===== src/rtl/imem_loader_pkg.sv =====
`default_nettype none
// ============================================================================
//  Module      : imem_loader_pkg
//  Description : Shared types and constants for the UART instruction-memory
//                loader (loader/receiver state encodings, default sync byte).
//  Revision    : 1.0  initial release
// ============================================================================
package imem_loader_pkg;

   // Loader frame-parsing states
   typedef enum logic [2:0] {
      WAIT_SYNC = 3'd0,
      GET_COUNT = 3'd1,
      GET_DATA  = 3'd2,
      CHECK     = 3'd3,
      DONE      = 3'd4,
      ERROR     = 3'd5
   } loader_state_t;

   // UART bit-level receiver states
   typedef enum logic [1:0] {
      IDLE  = 2'd0,
      START = 2'd1,
      DATA  = 2'd2,
      STOP  = 2'd3
   } rx_state_t;

   localparam logic [7:0] C_DEFAULT_SYNC_BYTE = 8'hA5;

endpackage
`default_nettype wire


===== src/rtl/uart_rx_byte.sv =====
`default_nettype none
// ============================================================================
//  Module      : uart_rx_byte
//  Description : 8N1 UART byte receiver. Two-flop synchronizer followed by a
//                bit FSM sampling mid-bit. Emits a one-cycle rx_valid with
//                rx_byte on a good stop bit, or a one-cycle rx_ferr on a bad
//                stop bit.
//  Revision    : 1.0  initial release
// ============================================================================
module uart_rx_byte
   import imem_loader_pkg::*;
#(
   parameter int CLKS_PER_BIT = 521
)(
   input  logic       clk,
   input  logic       reset,
   input  logic       rx_in,
   output logic [7:0] rx_byte,
   output logic       rx_valid,
   output logic       rx_ferr
);

   localparam int                 C_CNT_W     = $clog2(CLKS_PER_BIT);
   localparam logic [C_CNT_W-1:0] C_HALF_LAST = C_CNT_W'(CLKS_PER_BIT / 2 - 1);
   localparam logic [C_CNT_W-1:0] C_BIT_LAST  = C_CNT_W'(CLKS_PER_BIT - 1);

   logic               r_sync1;
   logic               r_sync2;
   rx_state_t          r_state;
   rx_state_t          w_next;
   logic [C_CNT_W-1:0] r_cnt;
   logic [2:0]         r_bit_idx;
   logic [7:0]         r_shift;
   logic               w_cnt_clr;
   logic               w_shift_en;

   // Bring the asynchronous serial line into the clk domain
   always_ff @(posedge clk or negedge reset) begin
      if (!reset) begin
         r_sync1 <= 1'b1;
         r_sync2 <= 1'b1;
      end else begin
         r_sync1 <= rx_in;
         r_sync2 <= r_sync1;
      end
   end

   // Bit FSM state register
   always_ff @(posedge clk or negedge reset) begin
      if (!reset) r_state <= IDLE;
      else        r_state <= w_next;
   end

   // Bit FSM next state, sample points and byte/framing-error pulses
   always_comb begin
      w_next     = r_state;
      w_cnt_clr  = 1'b0;
      w_shift_en = 1'b0;
      rx_valid   = 1'b0;
      rx_ferr    = 1'b0;
      case (r_state)
         IDLE: begin
            w_cnt_clr = 1'b1;
            if (!r_sync2) w_next = START;
         end
         START: begin
            if (r_cnt == C_HALF_LAST) begin
               w_cnt_clr = 1'b1;
               w_next    = r_sync2 ? IDLE : DATA;
            end
         end
         DATA: begin
            if (r_cnt == C_BIT_LAST) begin
               w_cnt_clr  = 1'b1;
               w_shift_en = 1'b1;
               if (r_bit_idx == 3'd7) w_next = STOP;
            end
         end
         STOP: begin
            if (r_cnt == C_BIT_LAST) begin
               w_cnt_clr = 1'b1;
               rx_valid  = r_sync2;
               rx_ferr   = ~r_sync2;
               w_next    = IDLE;
            end
         end
         default: w_next = IDLE;
      endcase
   end

   // Bit timer, bit index and LSB-first shift register
   always_ff @(posedge clk or negedge reset) begin
      if (!reset) begin
         r_cnt     <= '0;
         r_bit_idx <= 3'd0;
         r_shift   <= 8'd0;
      end else begin
         r_cnt <= w_cnt_clr ? '0 : r_cnt + 1'b1;
         if (r_state == START) r_bit_idx <= 3'd0;
         if (w_shift_en) begin
            r_shift   <= {r_sync2, r_shift[7:1]};
            r_bit_idx <= r_bit_idx + 3'd1;
         end
      end
   end

   assign rx_byte = r_shift;

endmodule
`default_nettype wire


===== src/rtl/imem_uart_loader.sv =====
`default_nettype none
// ============================================================================
//  Module      : imem_uart_loader
//  Description : Loads a framed program image (sync, count, 4*N big-endian
//                data bytes) from a UART line into instruction memory and
//                holds the CPU until the image is complete.
//                Optional macro IMEM_LOADER_CHECKSUM_EN adds a trailing
//                modulo-256 checksum byte verified in state CHECK.
//  Revision    : 1.0  initial release
// ============================================================================
module imem_uart_loader
   import imem_loader_pkg::*;
#(
   parameter int         CLKS_PER_BIT = 521,
   parameter int         WADDR_W      = 5,
   parameter logic [7:0] SYNC_BYTE    = C_DEFAULT_SYNC_BYTE
)(
   input  logic               clk,
   input  logic               reset,
   input  logic               rx_in,
   input  logic               rearm,
   output logic               imem_we,
   output logic [WADDR_W-1:0] imem_waddr,
   output logic [31:0]        imem_wdata,
   output logic               cpu_hold,
   output logic               load_done,
   output logic               load_error,
   output logic [WADDR_W:0]   words_loaded
);

   localparam logic [31:0] C_MAX_WORDS = 32'd1 << WADDR_W;

   logic [7:0]         w_rx_byte;
   logic               w_rx_valid;
   logic               w_rx_ferr;
   loader_state_t      r_state;
   loader_state_t      w_next;
   logic               r_rearm_d1;
   logic               r_rearm_d2;
   logic               w_rearm_edge;
   logic               w_count_ok;
   logic               w_words_full;
   logic [WADDR_W:0]   r_count;
   logic [WADDR_W:0]   r_words;
   logic [1:0]         r_byte_idx;
   logic [23:0]        r_word;
   logic               r_we;
   logic [WADDR_W-1:0] r_waddr;
   logic [31:0]        r_wdata;
`ifdef IMEM_LOADER_CHECKSUM_EN
   logic [7:0]         r_sum;
`endif

   uart_rx_byte #(
      .CLKS_PER_BIT (CLKS_PER_BIT)
   ) u_rx (
      .clk      (clk),
      .reset    (reset),
      .rx_in    (rx_in),
      .rx_byte  (w_rx_byte),
      .rx_valid (w_rx_valid),
      .rx_ferr  (w_rx_ferr)
   );

   assign w_count_ok   = (w_rx_byte != 8'd0) && ({24'd0, w_rx_byte} <= C_MAX_WORDS);
   assign w_words_full = (r_words == r_count);
   assign w_rearm_edge = r_rearm_d1 & ~r_rearm_d2;

   // Register rearm so only its rising edge is acted upon
   always_ff @(posedge clk or negedge reset) begin
      if (!reset) begin
         r_rearm_d1 <= 1'b0;
         r_rearm_d2 <= 1'b0;
      end else begin
         r_rearm_d1 <= rearm;
         r_rearm_d2 <= r_rearm_d1;
      end
   end

   // Loader FSM state register
   always_ff @(posedge clk or negedge reset) begin
      if (!reset) r_state <= WAIT_SYNC;
      else        r_state <= w_next;
   end

   // Loader FSM next state; leaves GET_DATA only after the final write strobe
   always_comb begin
      w_next = r_state;
      case (r_state)
         WAIT_SYNC: if (w_rx_valid && (w_rx_byte == SYNC_BYTE)) w_next = GET_COUNT;
         GET_COUNT: begin
            if (w_rx_ferr)       w_next = ERROR;
            else if (w_rx_valid) w_next = w_count_ok ? GET_DATA : ERROR;
         end
         GET_DATA: begin
            if (w_rx_ferr) w_next = ERROR;
`ifdef IMEM_LOADER_CHECKSUM_EN
            else if (w_words_full) w_next = CHECK;
`else
            else if (w_words_full) w_next = DONE;
`endif
         end
`ifdef IMEM_LOADER_CHECKSUM_EN
         CHECK: begin
            if (w_rx_ferr)       w_next = ERROR;
            else if (w_rx_valid) w_next = (w_rx_byte == r_sum) ? DONE : ERROR;
         end
`endif
         DONE:    if (w_rearm_edge) w_next = WAIT_SYNC;
         ERROR:   if (w_rearm_edge) w_next = WAIT_SYNC;
         default: w_next = ERROR;
      endcase
   end

   // Word assembly, write strobe and word counter
   always_ff @(posedge clk or negedge reset) begin
      if (!reset) begin
         r_count    <= '0;
         r_words    <= '0;
         r_byte_idx <= 2'd0;
         r_word     <= 24'd0;
         r_we       <= 1'b0;
         r_waddr    <= '0;
         r_wdata    <= 32'd0;
`ifdef IMEM_LOADER_CHECKSUM_EN
         r_sum      <= 8'd0;
`endif
      end else begin
         r_we <= 1'b0;
         if ((r_state == GET_COUNT) && w_rx_valid && w_count_ok) begin
            r_count    <= (WADDR_W+1)'(w_rx_byte);
            r_words    <= '0;
            r_byte_idx <= 2'd0;
`ifdef IMEM_LOADER_CHECKSUM_EN
            r_sum      <= 8'd0;
`endif
         end
         if ((r_state == GET_DATA) && w_rx_valid && !w_words_full) begin
            r_word     <= {r_word[15:0], w_rx_byte};
            r_byte_idx <= r_byte_idx + 2'd1;
`ifdef IMEM_LOADER_CHECKSUM_EN
            r_sum      <= r_sum + w_rx_byte;
`endif
            if (r_byte_idx == 2'd3) begin
               r_we    <= 1'b1;
               r_waddr <= r_words[WADDR_W-1:0];
               r_wdata <= {r_word, w_rx_byte};
               r_words <= r_words + 1'b1;
            end
         end
      end
   end

   assign imem_we      = r_we;
   assign imem_waddr   = r_waddr;
   assign imem_wdata   = r_wdata;
   assign words_loaded = r_words;
   assign load_done    = (r_state == DONE);
   assign load_error   = (r_state == ERROR);
   assign cpu_hold     = (r_state != DONE);

endmodule
`default_nettype wire


===== config.mk =====
export PLATFORM = asap7
export DESIGN_NAME = imem_uart_loader
export DESIGN_NICKNAME = d
export VERILOG_FILES = /design/src/rtl/imem_loader_pkg.sv /design/src/rtl/uart_rx_byte.sv /design/src/rtl/imem_uart_loader.sv
export SDC_FILE = /design/constraint.sdc
export NUM_CORES = 1
export LEC_CHECK = 0
export BUFFER_PORTS_ARGS = -buffer_cell BUFx3_ASAP7_75t_R
export CAP_MARGIN = 10
export CORE_UTILIZATION = 45
export CORNER = TC
export CTS_BUF_LIST = BUFx2_ASAP7_75t_R
export DETAILED_ROUTE_END_ITERATION = 6
export MAX_ROUTING_LAYER = M5
export PLACE_DENSITY_LB_ADDON = 0.3
export SETUP_SLACK_MARGIN = 50.0
export SLEW_MARGIN = 20
export SYNTH_ARGS = -nofsm -noshare
export SYNTH_HDL_FRONTEND = slang
export SYNTH_HIERARCHICAL = 1
export SYNTH_MINIMUM_KEEP_SIZE = 0
export SYNTH_SLANG_ARGS = --single-unit

===== constraint.sdc =====
# times in ps, capacitances in fF
create_clock -name clk -period 775 [get_ports clk]
set_input_delay 155 -clock clk [delete_from_list [all_inputs] [get_ports clk]]
set_output_delay 155 -clock clk [all_outputs]
set_load 0.5 [all_outputs]

==> flow_summary.json, run 1 <==
{
  "io_buffers": 50,
  "drt_iter0_markers": 163,
  "clkTransAtPathRegs_ps": 55,
  "slew_headroom_pct": 31.5,
  "critPathMaxFanout": 68,
  "worstSkewPairLatency_ps": 75,
  "synthCells": 490,
  "ctsResizeCount": 0,
  "synth-seq-area-share_pct": 52.9,
  "yosysMostFrequentCell": "DFFASRHQNx1",
  "synthTopCellsByCount": "106 x DFFASRHQNx1, 71 x INVx1, 44 x OA21x2, 42 x NAND2x1, 32 x AND2x2",
  "route.detailed.drc": 0,
  "hold_ws_ps": 44.9,
  "fin_nets": 636,
  "fin_crit_sh_pct": 68.9,
  "hold_buffers": 0,
  "cpPeakStageDelay_ps": 85,
  "numCtsBuffers": 9,
  "drv_slew": 0,
  "cp.arrival_ps": 588,
  "yosys_warnings": 33,
  "final.setup.tns_ps": 0,
  "core-area_um2": 164,
  "status": "finished clean",
  "critPathBufInv": 2,
  "synthTopCellsByArea": "DFFASRHQNx1 53%, OA21x2 5.9%, NAND2x1 4.8%",
  "post-dp-hpwl_um": 892,
  "firstDrtPassIters": 4,
  "io_pins": 51,
  "startpoint_type": "flop",
  "layout-drive-gt1-share_pct": 27.3,
  "wl_m4_um": 89,
  "async_reset_ff_share_pct": 100,
  "hp-class": "flop to flop",
  "initial_utilization_pct": 46.1,
  "ant_nets": 0,
  "vias": 4624,
  "overflow": 0,
  "worstSetupPathType": "flop to flop",
  "syn_area_um2": 75.9,
  "p_per_area_mw_per_mm2": 2000,
  "grt_max_degree": 69,
  "synth_top_cell_area_share_pct": 52.9,
  "ctsHtreeMaxLevel": 3,
  "wl_per_cell_um": 1.69,
  "rsz0062_at_grt": "no",
  "crit_family": "simple AND/OR/NAND/NOR gates",
  "synth_seq_cells": 106,
  "cts_tree": "done",
  "maxCapViolations": 0,
  "grt_pass1_vias": 4285,
  "grtUsageTotal_pct": 9.18,
  "dr_wl_m3_um": 614,
  "slowest_stage": "DFFASRHQNx1",
  "rows": 47,
  "finalClockSkew_ps": 9.03,
  "ir_drop_mv": 1.12,
  "required_ps": 829,
  "ys.flop_type": "DFFASRHQNx1",
  "crit_path_cell_trace": "AND5x1, AND5x2, NAND2x1, NOR2x1, INVx1, OR5x1, AO31x2, INVx3, OA21x2",
  "hold_viol_final": 0,
  "cts_setup_buffers": 0,
  "viasPerCell": 6.33,
  "die_height_um": 15.0,
  "yosysTopAreaCell": "DFFASRHQNx1",
  "die_w_um": 15.0,
  "wl_um": 1240,
  "n_antenna_cell": 0,
  "cts_root_buffer": "BUFx2",
  "clock-sinks": 106,
  "fmax_ghz": 1.87,
  "die-area_um2": 225,
  "fin_crit_ps": 534,
  "ys_types": 41,
  "syn_avg_cell_area_um2": 0.155,
  "finalSetupViolCount": 0,
  "worst_slew_pin_slew_ps": 219,
  "cp-end-kind": "flop",
  "leakagePower_nw": 70.4,
  "m2Wirelength_um": 499,
  "syn_to_final_growth_pct": 14.7,
  "place_congestion": 0.587,
  "grt_pass1_wl_um": 2100,
  "cts.path.max_buffers": 2
}
-- final timing paths --
kind / cells after the start / slack, ps / startpoint / endpoint
hold / removal: 1 / 45 / u_rx/r_sync1 / u_rx/r_sync2
setup reg to reg: 9 / 241 / u_rx/r_cnt[2] / imem_wdata[9]
min in group asynchronous: 1 / 102 / reset / imem_waddr[4]
hold reg to reg: 1 / 45 / u_rx/r_sync1 / u_rx/r_sync2
setup / recovery: 9 / 241 / u_rx/r_cnt[2] / imem_wdata[9]
max in group asynchronous: 2 / 525 / reset / imem_wdata[10]
-- worst register-to-register path, delay by kind of cell (launching register included) --
family / cells / stage delay [ps]
compound gates: 2 / 125
flops: 1 / 85
simple gates: 5 / 208
buf+inv: 2 / 96
-- through the flow --
stage          cell area (µm²)  util, %  worst slack [ps]  power (W)  instances
2_1_floorplan             80.4        -               366  0.0000964        594
3_3_place_gp              85.1     51.7               259   0.000100        715
3_5_place_dp              85.1     51.7               251   0.000100        715
4_1_cts                   87.1     52.9               243   0.000175        731
5_1_grt                   87.1     52.9               223   0.000180        731
6_report                  87.1     52.9               241   0.000174        731
-- sequential cells by signal (all words and copies together), names as in the netlist --
signal          count
imem_wdata         32
r_word             24
u_rx/r_cnt         10
u_rx/rx_byte        8
r_count             6
words_loaded        6
imem_waddr          5
r_state             3
u_rx/r_bit_idx      3
r_byte_idx          2
u_rx/r_state        2
imem_we             1
r_rearm_d1          1
r_rearm_d2          1
u_rx/r_sync1        1
u_rx/r_sync2        1
-- layer usage --
metal	part of all wire [%]	vias to the layer above	global-route usage (%)
M1	-	1756	-
M2	40	2617	16.5
M3	50	211	14.1
M4	7.2	40	1.85
M5	2.6	0	2.16
M6	0	0	-
M7	0	-	-
-- placed cells by master, fill, tap and decap left out, types with 8 or more instances in the layout --
cell / instances
OR2x2: 8
AND2x2: 32
BUFx2: 9
NOR2x1: 25
INVx1: 71
BUFx3: 51
DFFASRHQNx1: 106
AOI21x1: 19
TIEHIx1: 106
AO21x1: 28
NAND2x1: 42
AND3x1: 11
OAI21x1: 14
OR3x1: 17
OA21x2: 44
-- cell families after synthesis --
group | synth area share [%]
xor+xnor | 2.57
simple gates | 19.0
flops | 52.9
other cells | 0.115
compound gates | 17.7
buf+inv | 7.74
-- layout make-up --
cell class | instances | area, µm²
timing repair buffer | 51 | 4.46
tap | 94 | 2.74
clock inverter | 7 | 1.36
tie | 106 | 4.64
fill | 832 | 77.4
multi-input combinational | 284 | 29.7
inverter | 74 | 3.30
clock buffer | 9 | 0.656
sequential | 106 | 40.2
-- where the power goes --
| group | switching (W) | internal (W) | leakage [nW] |
|---|---|---|---|
| logic | 0.00000694 | 0.000000435 | 53.7 |
| registers | 0.000000225 | 0.0000888 | 15.2 |
| clock network | 0.0000592 | 0.0000183 | 1.51 |
| total | 0.0000664 | 0.000108 | 70.4 |
No activity file was read; power rests on OpenSTA's default activity.
==> run 2, diff against run 1 <==
==> constraint.sdc (replaced) <==
# times in ps, capacitances in fF
create_clock -name clk -period 472 [get_ports clk]
set_input_delay 94.4 -clock clk [delete_from_list [all_inputs] [get_ports clk]]
set_output_delay 94.4 -clock clk [all_outputs]
set_load 0.5 [all_outputs]
==> run 2 against run 1 <==
Net effect: sequential cell count unchanged; sequential share of layout area decreased by 0.44 points; worst hold slack got worse by 35 ps; total power increased by 60%; clock skew decreased by 0.45 ps; largest cell class unchanged.
==> flow_summary.json, run 2 (synthesis gave the netlist of run 1 again) <==
{
  "clkTransAtPathRegs_ps": 52,
  "viasPerCell": 6.16,
  "wl_per_cell_um": 1.66,
  "cpPeakStageDelay_ps": 69,
  "route.detailed.drc": 0,
  "holdPathEnd": "r_rearm_d1",
  "r2r_end": "imem_wdata[24]",
  "fin_crit_ps": 410,
  "grt_pass1_wl_um": 2050,
  "multi_input_area_um2": 29.7,
  "startpoint_type": "flop",
  "grtUsageTotal_pct": 9.08,
  "ctsHtreeMaxLevel": 3,
  "leakagePower_nw": 73.7,
  "critPathBufInv": 3,
  "slew_headroom_pct": 46.4,
  "io_pins": 51,
  "hp-class": "input pin to flop",
  "dr_wl_m3_um": 637,
  "syn_to_final_growth_pct": 15.8,
  "hold_path_depth": 1,
  "p_per_area_mw_per_mm2": 3170,
  "clock-sinks": 106,
  "cp.arrival_ps": 469,
  "r2r_slack_ps": 62,
  "wl_um": 1230,
  "ir_drop_mv": 1.27,
  "fin_nets": 648,
  "firstDrtPassIters": 4,
  "drv_slew": 0,
  "cp-end-kind": "flop",
  "slowest_stage": "DFFASRHQNx1",
  "crit_path_cell_trace": "AND5x1, AND5x2, NAND2x1, NOR2x1, INVx1, OR5x1, AO31x2, INVx4, BUFx10, OA21x2",
  "numCtsBuffers": 9,
  "maxCapViolations": 0,
  "die-area_um2": 225,
  "rsz0062_at_grt": "no",
  "status": "finished clean",
  "die_w_um": 15.0,
  "fin_crit_sh_pct": 86.9,
  "register_area_um2": 40.2,
  "place_congestion": 0.577,
  "worst_slew_pin_slew_ps": 171,
  "wl_m4_um": 88,
  "hold_viol_final": 0,
  "rows": 47,
  "overflow": 0,
  "hp-start": "rearm",
  "dp.cells": 722,
  "cts_tree": "done",
  "hold_buffers": 0,
  "grt_pass1_vias": 4314,
  "fmax_ghz": 2.44,
  "critPathMaxFanout": 28,
  "cts_root_buffer": "BUFx2",
  "drt_iter0_markers": 154,
  "worstSkewPairLatency_ps": 74,
  "io_buffers": 50,
  "final_cell_mix": "106 x DFFASRHQNx1, 106 x TIEHIx1, 71 x INVx1",
  "worstSetupPathType": "flop to flop",
  "m2Wirelength_um": 471,
  "largest_reg_flops": 32,
  "die_height_um": 15.0,
  "post-dp-hpwl_um": 906,
  "reg2regPathDepth": 10,
  "initial_utilization_pct": 46.1,
  "r2r_start": "u_rx/r_cnt[5]",
  "grt_max_degree": 58,
  "ant_nets": 0,
  "cts.path.max_buffers": 2,
  "finalClockSkew_ps": 8.58,
  "crit_family": "simple AND/OR/NAND/NOR gates",
  "core-area_um2": 164,
  "n_antenna_cell": 0,
  "vias": 4579,
  "fin_cells": 743,
  "final.setup.tns_ps": 0,
  "layout-drive-gt1-share_pct": 28.7,
  "num-fill-cells": 831,
  "required_ps": 531,
  "finalSetupViolCount": 0
}
## run 2: cell types whose count changed in the layout (fill, tap and decap cells not counted), sizes merged
cell / delta
BUF: +12
CKINVDC: -2
INV: +2
## run 2: metrics by stage
| step | total power, W | hold slack, ps | util, % | setup slack, ps | instance area (µm²) |
|---|---|---|---|---|---|
| floorplan | 0.000158 | 46.6 | - | 62.5 | 80.4 |
| global placement | 0.000164 | 47.0 | 52.2 | 51.2 | 85.9 |
| detailed placement | 0.000164 | 47.4 | 52.2 | 45.8 | 85.9 |
| CTS | 0.000281 | 6.52 | 53.4 | 56.4 | 87.8 |
| global route | 0.000292 | 0.870 | 53.5 | 52.3 | 87.9 |
| finish | 0.000278 | 10.4 | 53.5 | 62.0 | 87.9 |
## run 2: repair_timing
action | 4_1_cts | 5_1_grt
setup buffers | 5 | 0
resized for setup | 0 | 2
setup endpoints to repair | 26 | 14
cloned | 0 | 0
## run 2: layout make-up
cell class,instances,area share (%)
Clock buffer,9,0.746
Clock inverter,7,0.962
Inverter,74,3.76
Multi-Input combinational cell,284,33.8
Sequential cell,106,45.7
Tap cell,94,3.12
Tie cell,106,5.27
Timing Repair Buffer,63,6.60
## run 2: worst max path at each step
stage                              from             end  slack [ps]  cells after the start
final                     u_rx/r_cnt[5]  imem_wdata[24]          62                     10
after detailed placement  u_rx/r_cnt[5]  imem_wdata[25]          46                     10
after floorplan           u_rx/r_cnt[5]  imem_wdata[16]          63                     11
after global routing      u_rx/r_cnt[5]   imem_wdata[9]          52                     10
after CTS                 u_rx/r_cnt[5]   imem_wdata[9]          56                     10
after global placement    u_rx/r_cnt[5]  imem_wdata[23]          51                     10
## run 2: worst register-to-register path: stages (launching register included)
cell and delay (ps):
DFFASRHQNx1 69, AND5x1 47, AND5x2 43, NAND2x1 14
NOR2x1 28, INVx1 14, OR5x1 48, AO31x2 27
INVx4 26, BUFx10 39, OA21x2 39
## run 2: per-layer routing
| layer | up-vias | share of wire, % | track usage [%] |
|---|---|---|---|
| M1 | 1782 | - | - |
| M4 | 37 | 7.1 | 1.63 |
| M2 | 2566 | 38 | 15.5 |
| M6 | 0 | 0 | - |
| M7 | - | 0 | - |
| M3 | 194 | 52 | 14.5 |
| M5 | 0 | 2.8 | 2.44 |
## run 2: report_power, final
group | total [W] | internal [W] | switching [W]
clock | 0.000120 | 0.0000278 | 0.0000921
sequential | 0.000146 | 0.000146 | 0.000000385
combinational | 0.0000123 | 0.000000857 | 0.0000114
==> run 3, diff against run 2 <==
--- a/config.mk
+++ b/config.mk
@@ -7,6 +7,7 @@
 export LEC_CHECK = 0
 export BUFFER_PORTS_ARGS = -buffer_cell BUFx3_ASAP7_75t_R
 export CAP_MARGIN = 10
+export CORE_ASPECT_RATIO = 0.5
 export CORE_UTILIZATION = 45
 export CORNER = TC
 export CTS_BUF_LIST = BUFx2_ASAP7_75t_R
==> run 3 against run 2 <==
Net effect: routed wire length down 1.5%; worst setup slack better by 3.8 ps; sequential power about the same; first-iteration DRC count down 23%; final cell count down 2.7%; clock skew up 3.4 ps; sequential cell count unchanged; critical endpoint is now imem_wdata[26]; largest cell class unchanged; highest routed layer unchanged.
==> flow_summary.json, run 3 (synthesis gave the netlist of run 1 again) <==
{
  "status": "finished clean",
  "worstSkewPairLatency_ps": 77,
  "grt_pass1_vias": 4303,
  "cts.path.max_buffers": 2,
  "grt_max_degree": 89,
  "power_w": 0.000291,
  "cpPeakStageDelay_ps": 72,
  "dr_wl_m3_um": 608,
  "register_area_um2": 40.2,
  "r2r_start": "u_rx/r_cnt[5]",
  "wl_um": 1220,
  "slowest_stage": "DFFASRHQNx1",
  "critPathMaxFanout": 45,
  "drt_iter0_markers": 119,
  "ant_nets": 0,
  "ctsHtreeMaxLevel": 3,
  "switching_share_pct": 38.7,
  "place_congestion": 0.568,
  "fin_crit_ps": 406,
  "crit_path_cell_trace": "AND5x1, AND5x2, NAND2x1, NOR2x2, INVx1, OR5x1, AO31x2, INVx4, BUFx12f, OA21x2",
  "cp.arrival_ps": 467,
  "ir_drop_mv": 1.10,
  "n_antenna_cell": 0,
  "final.setup.tns_ps": 0,
  "required_ps": 532,
  "syn_to_final_growth_pct": 16.7,
  "finalClockSkew_ps": 11.9,
  "overflow": 0,
  "finalSetupViolCount": 0,
  "worst_slew_pin_slew_ps": 198,
  "drv_slew": 0,
  "vias": 4623,
  "hp-class": "input pin to async pin",
  "grt_pass1_wl_um": 2010,
  "multi_input_area_um2": 29.8,
  "intPower_w": 0.000178,
  "die_height_um": 11.2,
  "place_area_um2": 85.0,
  "rows": 33,
  "final_cell_mix": "106 x DFFASRHQNx1, 106 x TIEHIx1, 71 x INVx1",
  "cts_root_buffer": "BUFx2",
  "worstSetupPathType": "flop to flop",
  "initial_utilization_pct": 46.5,
  "num-fill-cells": 831,
  "reg2regPathDepth": 10,
  "fin_nets": 656,
  "startpoint_type": "flop",
  "fmax_ghz": 2.46,
  "die-area_um2": 228,
  "routed.top_layer": "M5",
  "rsz0062_at_grt": "no",
  "r2r_slack_ps": 66,
  "route.detailed.drc": 0,
  "cts_tree": "done",
  "slew_headroom_pct": 38.1,
  "clkTransAtPathRegs_ps": 59,
  "power_frac_clock_pct": 45.4,
  "largest_reg_flops": 32,
  "hold_ws_ps": 11.5,
  "hold_viol_final": 0,
  "numCtsBuffers": 9,
  "io_pins": 51,
  "seqPwrFrac_pct": 50.3,
  "maxCapViolations": 0,
  "layout-drive-gt1-share_pct": 29.7,
  "layout.cell_area.non_filler_um2": 88.6,
  "combPwrFrac_pct": 4.3,
  "power.switching_w": 0.000113,
  "cp-end-kind": "flop",
  "grtUsageTotal_pct": 8.85,
  "wl_per_cell_um": 1.68,
  "post-dp-hpwl_um": 854,
  "leakagePower_nw": 75.3,
  "firstDrtPassIters": 3,
  "fin_cells": 723,
  "die_w_um": 20.4,
  "wl_m4_um": 86,
  "viasPerCell": 6.39,
  "r2r_end": "imem_wdata[26]",
  "p_per_area_mw_per_mm2": 3280,
  "clock-sinks": 106,
  "m2Wirelength_um": 481,
  "io_buffers": 50,
  "dp.cells": 694,
  "fin_crit_sh_pct": 86.1,
  "core-area_um2": 163
}
run 3: cell types whose count changed in the layout (fill, tap and decap cells not counted), sizes merged:
| cell | change |
|---|---|
| BUF | +8 |
| CKINVDC | +3 |
| INV | -3 |
run 3: how the worst max path moves through the flow:
| stage | start | cells after the start | slack (ps) | end |
|---|---|---|---|---|
| detailed placement | u_rx/r_cnt[2] | 10 | 16 | imem_wdata[30] |
| global route | u_rx/r_cnt[5] | 10 | 52 | imem_wdata[26] |
| CTS | u_rx/r_cnt[5] | 10 | 70 | imem_wdata[25] |
| global placement | u_rx/r_cnt[2] | 10 | 24 | imem_wdata[25] |
| floorplan | u_rx/r_cnt[5] | 11 | 63 | imem_wdata[16] |
| finish | u_rx/r_cnt[5] | 10 | 66 | imem_wdata[26] |
run 3: critical path: cells and delay by family, from the launching register on:
| kind | cells | cell delay (ps) |
|---|---|---|
| compound gates | 2 | 66 |
| buf+inv | 3 | 50 |
| flops | 1 | 72 |
| simple gates | 5 | 175 |
run 3: cell type report:
class / instances / area share, %
Tap cell: 66 / 2.17
Clock inverter: 7 / 1.79
Timing Repair Buffer: 71 / 7.31
Inverter: 74 / 3.74
Multi-Input combinational cell: 284 / 33.6
Clock buffer: 9 / 0.741
Sequential cell: 106 / 45.4
Tie cell: 106 / 5.23
run 3: per-stage QoR:
step           utilization, %  setup slack [ps]
2_1_floorplan               -              62.5
3_3_place_gp             52.1              24.2
5_1_grt                  54.3              51.9
6_report                 54.3              65.8
3_5_place_dp             52.1              15.7
4_1_cts                  53.9              69.7
run 3: layer usage:
| layer | GRT usage, % | vias up |
|---|---|---|
| M1 | - | 1796 |
| M2 | 15.4 | 2592 |
| M3 | 13.7 | 191 |
| M4 | 2.05 | 44 |
| M5 | 2.05 | 0 |
| M6 | - | 0 |
| M7 | - | - |
run 3: power by group through the flow:
stage          clock network [W]  registers [W]   logic (W)
2_1_floorplan                  0       0.000152  0.00000609
3_5_place_dp                   0       0.000152   0.0000121
5_1_grt                 0.000142       0.000146   0.0000137
3_3_place_gp                   0       0.000152   0.0000121
6_report                0.000132       0.000146   0.0000125
4_1_cts                 0.000135       0.000146   0.0000121
run 3: repair_timing:
item,4_1_cts,5_1_grt
hold buffers,0,2
resized for setup,3,1
pin swaps,0,1
setup buffers,5,6
endpoints found under the hold margin,0,2
setup endpoints to repair,31,17
